--- config.mk ---
export PLATFORM = asap7
export DESIGN_NAME = raiz_sched
export DESIGN_NICKNAME = d
export VERILOG_FILES = /design/src/rtl/raiz_sched.sv
export SDC_FILE = /design/constraint.sdc
export NUM_CORES = 1
export LEC_CHECK = 0
export BUFFER_PORTS_ARGS = -buffer_cell BUFx2_ASAP7_75t_R
export CAP_MARGIN = 20
export CORE_MARGIN = 1
export CORE_UTILIZATION = 51
export CORNER = WC
export DETAILED_ROUTE_END_ITERATION = 16
export PLACE_DENSITY = 0.78
export SETUP_SLACK_MARGIN = 15.0
export SLEW_MARGIN = 25
export SYNTH_ARGS = -nofsm -noshare
export SYNTH_HDL_FRONTEND = slang
export SYNTH_SLANG_ARGS = --single-unit
--- constraint.sdc ---
# times in ps, capacitances in fF
create_clock -name clk -period 370 [get_ports clk]
set_input_delay 18.5 -clock clk [delete_from_list [all_inputs] [get_ports clk]]
set_output_delay 18.5 -clock clk [all_outputs]
set_load 1 [all_outputs]
--- src/rtl/raiz_sched.sv ---
// Two-requester scheduler around a digit-by-digit integer square root (q = floor(sqrt(a)), r = a - q*q).
// Arbitration is fixed priority to req0 by default; define RAIZ_SCHED_RR_EN for round-robin arbitration.
module raiz_sched #(
  parameter int N = 8
) (
  input  logic           clk,
  input  logic           rst_n,
  input  logic           req0,
  input  logic [N-1:0]   a0,
  input  logic           req1,
  input  logic [N-1:0]   a1,
  output logic           gnt0,
  output logic           gnt1,
  output logic           busy,
  output logic           done,
  output logic           id,
  output logic [N/2-1:0] q,
  output logic [N/2:0]   r
);

  localparam int H  = N / 2;
  localparam int RW = H + 2;
  localparam int CW = $clog2(H) + 1;

  localparam logic [1:0] S_IDLE = 2'd0;
  localparam logic [1:0] S_CALC = 2'd1;
  localparam logic [1:0] S_DONE = 2'd2;

  logic [1:0]    state;
  logic [N-1:0]  opnd;
  logic [RW-1:0] rem;
  logic [H-1:0]  qacc;
  logic [CW-1:0] cnt;
  logic          cur_id;
  logic          sel;

  logic [RW-1:0] rem_sh;
  logic [RW-1:0] trial;
  logic [RW-1:0] rem_nx;
  logic [H-1:0]  qacc_nx;
  logic          ge;
  logic          last;

`ifdef RAIZ_SCHED_RR_EN
  logic ptr;
  assign sel = (req0 && req1) ? ptr : req1;
`else
  assign sel = ~req0;
`endif

  // Stored rem never exceeds 2*qacc, so its top two bits are zero before every shift.
  assign rem_sh  = RW'({rem, opnd[N-1:N-2]});
  assign trial   = {qacc, 2'b01};
  assign ge      = (rem_sh >= trial);
  assign rem_nx  = ge ? (rem_sh - trial) : rem_sh;
  assign qacc_nx = {qacc[H-2:0], ge};
  assign last    = (cnt == CW'(H - 1));

  assign busy = (state == S_CALC) || (state == S_DONE);
  assign done = (state == S_DONE);

  always_ff @(posedge clk or negedge rst_n) begin
    if (!rst_n) begin
      state  <= S_IDLE;
      opnd   <= '0;
      rem    <= '0;
      qacc   <= '0;
      cnt    <= '0;
      cur_id <= 1'b0;
      gnt0   <= 1'b0;
      gnt1   <= 1'b0;
      id     <= 1'b0;
      q      <= '0;
      r      <= '0;
`ifdef RAIZ_SCHED_RR_EN
      ptr    <= 1'b0;
`endif
    end else begin
      gnt0 <= 1'b0;
      gnt1 <= 1'b0;
      case (state)
        S_IDLE: begin
          if (req0 || req1) begin
            state  <= S_CALC;
            opnd   <= sel ? a1 : a0;
            cur_id <= sel;
            gnt0   <= ~sel;
            gnt1   <= sel;
            rem    <= '0;
            qacc   <= '0;
            cnt    <= '0;
`ifdef RAIZ_SCHED_RR_EN
            ptr    <= ~sel;
`endif
          end
        end
        S_CALC: begin
          rem  <= rem_nx;
          qacc <= qacc_nx;
          opnd <= {opnd[N-3:0], 2'b00};
          cnt  <= cnt + 1'b1;
          if (last) begin
            state <= S_DONE;
            q     <= qacc_nx;
            r     <= rem_nx[H:0];
            id    <= cur_id;
          end
        end
        S_DONE:  state <= S_IDLE;
        default: state <= S_IDLE;
      endcase
    end
  end

endmodule

==> results of run 1 <==
[metrics by stage]
step	worst slack, ps	cell area, um^2	setup TNS (ps)
after floorplan	-36.7	28.6	-435
after global placement	-12.2	33.6	-36.2
after detailed placement	-15.9	33.6	-68.7
after CTS	-17.5	35.6	-90.0
after global routing	-26.6	36.6	-171
final	-20.0	36.6	-101
[power groups by stage]
stage	Combinational, mW	Sequential [mW]	Clock [mW]
floorplan	0.267	0.171	0
global placement	0.333	0.167	0
detailed placement	0.338	0.167	0
CTS	0.353	0.164	0.0574
global route	0.383	0.166	0.0600
finish	0.365	0.164	0.0566
[cell families (layout without fill, tap and decap cells)]
family / Yosys count / in the layout / share of synthesized area
AO/OA/AOI/OAI: 62 / 63 / 0.259
XOR/XNOR: 6 / 6 / 0.0368
adder cells (fa/ha/maj): 2 / 2 / 0.0124
buffers and inverters: 39 / 119 / 0.0887
flip-flops: 34 / 34 / 0.478
other: 1 / 34 / 0.00162
AND/OR/NAND/NOR: 37 / 37 / 0.123
[layout make-up]
class / count / area [um^2] / area share
clock buffer: 8 / 0.816 / 0.0223
inverter: 27 / 1.24 / 0.0339
multi-input combinational: 108 / 11.9 / 0.326
sequential: 34 / 12.9 / 0.352
tap: 52 / 1.52 / 0.0415
tie: 34 / 1.49 / 0.0407
timing repair buffer: 84 / 6.71 / 0.183
[registers in the layout, indices dropped and copies added, names as in the netlist]
register  count
opnd          8
r             5
q             4
qacc          4
rem           4
cnt           3
state         2
cur_id        1
gnt0          1
gnt1          1
id            1
[worst reg2reg max path, stage by stage, from the launching register on]
cell         delay [ps]
DFFASRHQNx1          99
AND2x2               42
MAJx2                41
OA211x2              61
OR3x1                54
XNOR2x1              40
OAI22x1              23
[placed cells by master, fill, tap and decap left out, types with 10 or more instances in the layout]
master	n
OAI21x1	10
BUFx2	74
INVx1	25
OA21x2	14
AO21x1	12
TIEHIx1	34
BUFx3	10
AND2x2	10
AOI21x1	11
DFFASRHQNx1	34
[layer usage]
layer	wire, um	share of wire	track usage
M7	0	0	0
M6	0	0	0
M5	13	0.027	0.0192
M4	48	0.10	0.0340
M3	244	0.51	0.154
M2	177	0.37	0.150
[final timing paths]
check	startpoint	end	slack (ps)	cells after the start
max	opnd[7]$_DFFE_PN0P_	rem[3]$_DFFE_PN0P_	-20	6
min reg2reg	opnd[3]$_DFFE_PN0P_	opnd[3]$_DFFE_PN0P_	81	1
max reg2reg	opnd[7]$_DFFE_PN0P_	rem[3]$_DFFE_PN0P_	-20	6
max in group asynchronous	rst_n	qacc[1]$_DFFE_PN0P_	232	6
min in group clk	a0[0]	opnd[0]$_DFFE_PN0P_	11	5
min	rst_n	q[0]$_DFFE_PN0P_	6	4
[timing repair]
action	4_1_cts	5_1_grt
pin swaps	6	7
setup buffers	5	7
gates cloned	1	0
hold endpoints to repair	37	12
hold buffers	7	2
gates resized for setup	6	6
setup endpoints to repair	23	23
==> key figures, run 1 <==
Power and ir drop
  – Sw frac: 0.377
  – Power share of the clock group: 0.097
  – P_int: 0.364 mW
  – NetSw: 0.220 mW
  – Combinational Power Share: 0.624
  – Max IR drop VDD: 3770 uV
  – Sequential share of power: 0.280
  – Leakage power: 352 nW
  – Power, Total: 0.585 mW
  – PwrDens: 16000 nW/um^2

Critical path
  – Family with the most delay on the worst path: flip-flops
  – Crit Path Category: flip-flop to flip-flop
  – Required time worst endpoint: 414 ps
  – Crit path buf inv count: 0
  – CP endpoint kind: flip-flop
  – Largest stage delay, worst path: 99 ps
  – CP Cell Sequence: AND2x2 -> MAJx2 -> OA211x2 -> OR3x1 -> XNOR2x1 -> OAI22x1
  – Setup crit start kind: flip-flop
  – Arrival time at the worst endpoint: 434 ps
  – Critical path fanouts, max: 4
  – Slowest stage cell, crit path: DFFASRHQNx1

Synth
  – Fraction of registers with async set/reset: 1.00
  – Syn Area/Cell: 0.149 um^2
  – Seq/Total Area, Yosys: 0.478
  – Area contributors post-synth: DFFASRHQNx1, OA21x2, AOI21x1, AO21x1, INVx1
  – Synth cell types: 33
  – Post-synthesis cell area: 26.9 um^2
  – Ys flop type: DFFASRHQNx1
  – Synth top area share: 0.478
  – Most common cell in the netlist: DFFASRHQNx1
  – Yosys warns: 1
  – Largest area contributor in the netlist: DFFASRHQNx1
  – Cells after Synth: 181
  – FF+latch count, synth: 34
  – Commonest cells post-synth: DFFASRHQNx1, INVx1, OA21x2

Clocking
  – H-Tree Depth: 2
  – CTS tree: done
  – Clock sink total: 34
  – Root buf cell: BUFx2
  – Clock transition at path regs: 50 ps
  – Num CTS Buffers: 5
  – Clock latency on the worst-skew pair: 76 ps
  – CTS max path bufs: 2

GRT
  – Total GRT Usage: 0.0733
  – Remaining Overflow, GRT: 0
  – Largest net degree at the start of global routing: 35
  – Vias in the first global route: 1889
  – First-pass GRT wire length: 821 um

STA
  – Final setup viols: 9
  – Final WS setup: -20.0 ps
  – RSZ-0062 raised after global routing: true
  – Min Tclk post-route: 390 ps
  – Tcrit/Tclk final: 1.05
  – Final Hold Slack: 5.90 ps
  – Worst Tran Pin Value: 140 ps
  – Count of final hold-check violations: 0
  – Post-Route Skew: 8.26 ps
  – Fin. max-slew vios: 0
  – Fmax: 2560 MHz
  – Relative slew slack: 0.561

Placed design
  – Placed Instances: 316
  – Placer Congestion: 0.506
  – Detail Placement HPWL: 351 um
  – Port bufs: 33

Floorplan
  – Core Rows: 26
  – Starting density of the core: 0.530
  – Die height: 9.27 um
  – Ports: 34
  – Die area: 85.9 um^2
  – Std-Cell Core Area: 50.8 um^2
  – Die X: 9.27 um

Finish
  – Share of cells above drive strength 1: 0.451
  – Post-Layout Cell Count: 347
  – Final core occ: 0.720
  – Final #Nets: 315
  – Fillers: 268
  – Antenna cells: 0
  – Layout Area Growth over Synthesis: 35.8%

Route
  – Vias per cell: 5.77
  – Final ANT Viol Nets: 0
  – WL per Instance: 1.39 um
  – DRC marker count from the first detailed-route iteration: 39
  – Final Routed Wirelength: 482 um
  – Vias: 2002
  – First drt pass iteration count: 3
  – Residual DRC: 0

Min path
  – Worst Hold Class: input port to async pin

Outcome
  – Outcome: finished with violations
  – Violated checks: negative setup slack

Flow run
  – Max-cap violations: 0
No activity file was read; power rests on OpenSTA's default activity.
==> inputs of run 2 (changes only) <==
--- a/config.mk
+++ b/config.mk
@@ -11,6 +11,7 @@
 export CORE_UTILIZATION = 51
 export CORNER = WC
 export DETAILED_ROUTE_END_ITERATION = 16
+export MAX_ROUTING_LAYER = M5
 export PLACE_DENSITY = 0.78
 export SETUP_SLACK_MARGIN = 15.0
 export SLEW_MARGIN = 25
==> key figures, run 2 (synthesized netlist as in run 1, its figures left out) <==
Power and ir drop
  – Leakage power: 347 nW
  – Power, Total: 0.568 mW
  – PwrDens: 15600 nW/um^2
  – Max IR drop VDD: 3760 uV

STA
  – Relative slew slack: 0.564
  – Worst Tran Pin Value: 140 ps
  – Post-Route Skew: 7.33 ps
  – Min Tclk post-route: 385 ps
  – Final Hold Slack: 0.399 ps
  – Fin. max-slew vios: 0
  – Final WS setup: -14.9 ps
  – Count of final hold-check violations: 0
  – Fmax: 2600 MHz
  – Tcrit/Tclk final: 1.04
  – Setup TNS: -65.9 ps
  – RSZ-0062 raised after global routing: true
  – Final setup viols: 8

Flow run
  – Max-cap violations: 0

Critical path
  – Required time worst endpoint: 415 ps
  – Setup crit start kind: flip-flop
  – Crit path buf inv count: 0
  – CP Cell Sequence: AND2x2 -> MAJx2 -> OA211x2 -> OR3x1 -> XNOR2x1 -> OAI22x1
  – Arrival time at the worst endpoint: 430 ps
  – Critical path fanouts, max: 4
  – Largest stage delay, worst path: 98 ps
  – CP endpoint kind: flip-flop
  – Slowest stage cell, crit path: DFFASRHQNx1
  – Crit Path Category: flip-flop to flip-flop
  – Family with the most delay on the worst path: flip-flops

Floorplan
  – Die X: 9.27 um
  – Starting density of the core: 0.530
  – Die height: 9.27 um
  – Ports: 34
  – Std-Cell Core Area: 50.8 um^2
  – Core Rows: 26
  – Die area: 85.9 um^2

Route
  – Final Routed Wirelength: 468 um
  – DRC marker count from the first detailed-route iteration: 50
  – Vias: 1963
  – WL per Instance: 1.35 um
  – DRT M2 WL: 177 um
  – M3 routed WL: 237 um
  – Vias per cell: 5.67
  – First drt pass iteration count: 3
  – Residual DRC: 0
  – Final ANT Viol Nets: 0
  – M4 routed WL: 41 um

Clocking
  – Clock transition at path regs: 47 ps
  – CTS tree: done
  – Num CTS Buffers: 5
  – Clock sink total: 34
  – H-Tree Depth: 2
  – Clock latency on the worst-skew pair: 76 ps
  – CTS max path bufs: 2
  – Root buf cell: BUFx2

Placed design
  – Detail Placement HPWL: 352 um
  – DP Area: 33.7 um^2
  – Port bufs: 33
  – Placed Instances: 317
  – Placer Congestion: 0.536

Outcome
  – Violated checks: negative setup slack
  – Outcome: finished with violations

Finish
  – Final #Nets: 315
  – Share of cells above drive strength 1: 0.452
  – Max FFs per register: 8
  – Post-Layout Cell Count: 346
  – Post-route cell area: 36.3 um^2
  – Layout Area Growth over Synthesis: 34.8%
  – Commonest non-fill, non-tap cell in the layout: BUFx2
  – Most frequent cells in the layout: BUFx2, DFFASRHQNx1, TIEHIx1, INVx1, OA21x2
  – Biggest regs: opnd: 8 flops, r: 5 flops
  – Largest Register: opnd
  – Antenna cells: 0

Min path
  – Worst Hold Class: input port to async pin

GRT
  – Remaining Overflow, GRT: 0
  – Largest net degree at the start of global routing: 35
  – Vias in the first global route: 1779
  – First-pass GRT wire length: 788 um
  – Total GRT Usage: 0.0924
## run 2: cell count changes in the layout (fill, tap and decap cells not counted)
| cell | delta |
|---|---|
| BUFx3 | -1 |
| BUFx6f | -1 |
| BUFx2 | +2 |
| INVx1 | -1 |
| BUFx8 | -1 |
| INVx2 | +1 |
## run 2: through the flow
stage	worst slack, ps	util
2_1_floorplan	-36.7	-
3_3_place_gp	-12.1	0.663
3_5_place_dp	-17.2	0.663
4_1_cts	-19.1	0.694
5_1_grt	-28.7	0.715
6_report	-14.9	0.715
## run 2: layer usage
layer  global-route usage  part of all wire  vias to the layer above
M1                      -                 -                      783
M2                  0.151              0.38                     1074
M3                  0.144              0.51                       89
M4                 0.0312             0.088                       17
M5                 0.0207             0.024                        0
M6                      -                 0                        0
M7                      -                 0                        -
## run 2: path summary, 6_finish.rpt
path,from,end,slack [ps],cells after the start
setup / recovery,opnd[6]$_DFFE_PN0P_,rem[3]$_DFFE_PN0P_,-15,6
hold / removal,rst_n,r[4]$_DFFE_PN0P_,0.4,4
setup reg to reg,opnd[6]$_DFFE_PN0P_,rem[3]$_DFFE_PN0P_,-15,6
hold reg to reg,opnd[5]$_DFFE_PN0P_,opnd[5]$_DFFE_PN0P_,81,1
max in group asynchronous,rst_n,opnd[0]$_DFFE_PN0P_,244,6
min in group clk,a1[2],opnd[2]$_DFFE_PN0P_,11,5
## run 2: worst min-delay path, stage by stage
cell,delay [ps]
BUFx2,19
BUFx2,22
BUFx2,23
BUFx2,44
## run 2: timing repair
| item | in CTS | in global routing |
|---|---|---|
| setup buffers | 5 | 5 |
| endpoints found under the hold margin | 37 | 8 |
| gates cloned | 1 | 0 |
| endpoints found under the setup margin | 21 | 27 |
| hold buffers | 7 | 2 |
| gates resized for setup | 2 | 11 |
| pin swaps | 8 | 6 |
## run 2: where the power goes
part	total [mW]	switching, mW	internal (mW)
sequential	0.164	0.0227	0.142
clock	0.0414	0.0266	0.0149
combinational	0.362	0.168	0.194
## run 2: layout make-up
cell class                      count  area [um^2]
Inverter                           27         1.25
Tie cell                           34         1.49
Multi-Input combinational cell    108         11.9
Clock buffer                        7        0.510
Sequential cell                    34         12.9
Tap cell                           52         1.52
Fill cell                         276         14.5
Timing Repair Buffer               84         6.75
==> inputs of run 3 (changes only) <==
--- a/config.mk
+++ b/config.mk
@@ -12,7 +12,7 @@
 export CORNER = WC
 export DETAILED_ROUTE_END_ITERATION = 16
 export MAX_ROUTING_LAYER = M5
-export PLACE_DENSITY = 0.78
+export PLACE_DENSITY = 0.74
 export SETUP_SLACK_MARGIN = 15.0
 export SLEW_MARGIN = 25
 export SYNTH_ARGS = -nofsm -noshare
==> key figures, run 3 (synthesized netlist as in run 1, its figures left out) <==
STA
  – Min Tclk post-route: 391 ps
  – Final WS setup: -20.7 ps
  – RSZ-0062 raised after global routing: true
  – Fin. max-slew vios: 0
  – Count of final hold-check violations: 0
  – Fmax: 2560 MHz
  – Final setup viols: 8
  – Tcrit/Tclk final: 1.06
  – Setup TNS: -94.9 ps
  – Post-Route Skew: 8.37 ps
  – Final Hold Slack: 10.5 ps
  – Relative slew slack: 0.508
  – Worst Tran Pin Value: 158 ps

Floorplan
  – Ports: 34
  – Std-Cell Core Area: 50.8 um^2
  – Die X: 9.27 um
  – Die area: 85.9 um^2
  – Core Rows: 26
  – Die height: 9.27 um
  – Starting density of the core: 0.530

GRT
  – Vias in the first global route: 1928
  – Remaining Overflow, GRT: 0
  – Largest net degree at the start of global routing: 24
  – First-pass GRT wire length: 849 um
  – Total GRT Usage: 0.101

Power and ir drop
  – P_int: 0.372 mW
  – Leakage power: 360 nW
  – Combinational Power Share: 0.629
  – Sw frac: 0.375
  – Sequential share of power: 0.272
  – Max IR drop VDD: 3520 uV
  – Power share of the clock group: 0.099
  – NetSw: 0.224 mW
  – PwrDens: 16200 nW/um^2

Critical path
  – Required time worst endpoint: 415 ps
  – CP Cell Sequence: AND2x2 -> MAJx2 -> OA211x2 -> OR3x1 -> XNOR2x1 -> OAI22x1
  – Crit Path Category: flip-flop to flip-flop
  – Setup crit start kind: flip-flop
  – Arrival time at the worst endpoint: 436 ps
  – Largest stage delay, worst path: 100 ps
  – Slowest stage cell, crit path: DFFASRHQNx1
  – CP endpoint kind: flip-flop
  – Critical path fanouts, max: 4
  – Worst R2R Path Depth: 6

Finish
  – Largest Register: opnd
  – Final core occ: 0.725
  – Max FFs per register: 8
  – Fillers: 281
  – Share of cells above drive strength 1: 0.452
  – Layout Area Growth over Synthesis: 36.7%
  – Post-Layout Cell Count: 346
  – Biggest regs: opnd: 8 flops, r: 5 flops
  – Final #Nets: 314
  – Post-route cell area: 36.8 um^2
  – Antenna cells: 0
  – Commonest non-fill, non-tap cell in the layout: BUFx2
  – Most frequent cells in the layout: BUFx2, DFFASRHQNx1, TIEHIx1, INVx1, OA21x2

Outcome
  – Violated checks: negative setup slack
  – Outcome: finished with violations

Placed design
  – DP Area: 33.5 um^2
  – Placer Congestion: 0.545
  – Detail Placement HPWL: 346 um
  – Placed Instances: 315
  – Port bufs: 33

Clocking
  – CTS max path bufs: 2
  – H-Tree Depth: 2
  – Root buf cell: BUFx2
  – Clock sink total: 34
  – CTS tree: done
  – Clock transition at path regs: 48 ps
  – Num CTS Buffers: 5
  – Clock latency on the worst-skew pair: 79 ps

Route
  – Final ANT Viol Nets: 0
  – DRC marker count from the first detailed-route iteration: 8
  – DRT M2 WL: 176 um
  – Vias: 1959
  – M4 routed WL: 48 um
  – Final Routed Wirelength: 493 um
  – First drt pass iteration count: 3
  – Vias per cell: 5.66
  – WL per Instance: 1.42 um
  – M3 routed WL: 251 um
  – Residual DRC: 0

Flow run
  – Max-cap violations: 0

Min path
  – Hold depth: 5
  – Worst Hold Class: input port to flip-flop
-- run 3: power groups by stage --
stage,sequential (mW),clock (mW),combinational (mW)
3_3_place_gp,0.167,0,0.332
6_report,0.162,0.0591,0.375
5_1_grt,0.165,0.0622,0.395
3_5_place_dp,0.167,0,0.335
2_1_floorplan,0.171,0,0.267
4_1_cts,0.164,0.0594,0.361
-- run 3: worst max-delay path: cells and delay by family, from the launching register on --
family,cells,cell delay (ps)
AO/OA/AOI/OAI,2,85
AND/OR/NAND/NOR,2,95
flip-flops,1,100
adder cells (fa/ha/maj),1,40
XOR/XNOR,1,40
-- run 3: path summary, 6_finish.rpt --
check / startpoint / end / slack [ps]
max: opnd[7]$_DFFE_PN0P_ / rem[3]$_DFFE_PN0P_ / -21
min: a0[0] / opnd[0]$_DFFE_PN0P_ / 11
max reg2reg: opnd[7]$_DFFE_PN0P_ / rem[3]$_DFFE_PN0P_ / -21
min reg2reg: opnd[2]$_DFFE_PN0P_ / opnd[2]$_DFFE_PN0P_ / 80
max in group asynchronous: rst_n / rem[3]$_DFFE_PN0P_ / 220
min in group asynchronous: rst_n / r[0]$_DFFE_PN0P_ / 22
-- run 3: cell type report --
type	instances	area [um^2]	share of cell area
Sequential cell	34	12.9	0.350
Multi-Input combinational cell	108	12.0	0.325
Timing Repair Buffer	83	6.87	0.186
Tap cell	52	1.52	0.0412
Tie cell	34	1.49	0.0404
Inverter	27	1.25	0.0340
Clock buffer	7	0.773	0.0210
Clock inverter	1	0.0729	0.00198
-- run 3: metrics by stage --
step	worst slack, ps	total power [mW]
4_1_cts	-20.2	0.585
5_1_grt	-27.9	0.622
2_1_floorplan	-36.7	0.438
3_3_place_gp	-12.5	0.498
3_5_place_dp	-15.7	0.502
6_report	-20.7	0.596
-- run 3: per-layer routing --
metal | track usage | part of all wire
M4 | 0.0288 | 0.097
M5 | 0.0247 | 0.034
M6 | - | 0
M3 | 0.155 | 0.51
M7 | - | 0
M2 | 0.169 | 0.36
-- run 3: what timing repair did --
item | CTS | global route
endpoints found under the setup margin | 23 | 23
setup buffers | 6 | 4
endpoints found under the hold margin | 37 | 0
gates cloned | 2 | 1
hold buffers | 10 | 0
resized for setup | 10 | 3
pin swaps | 6 | 2
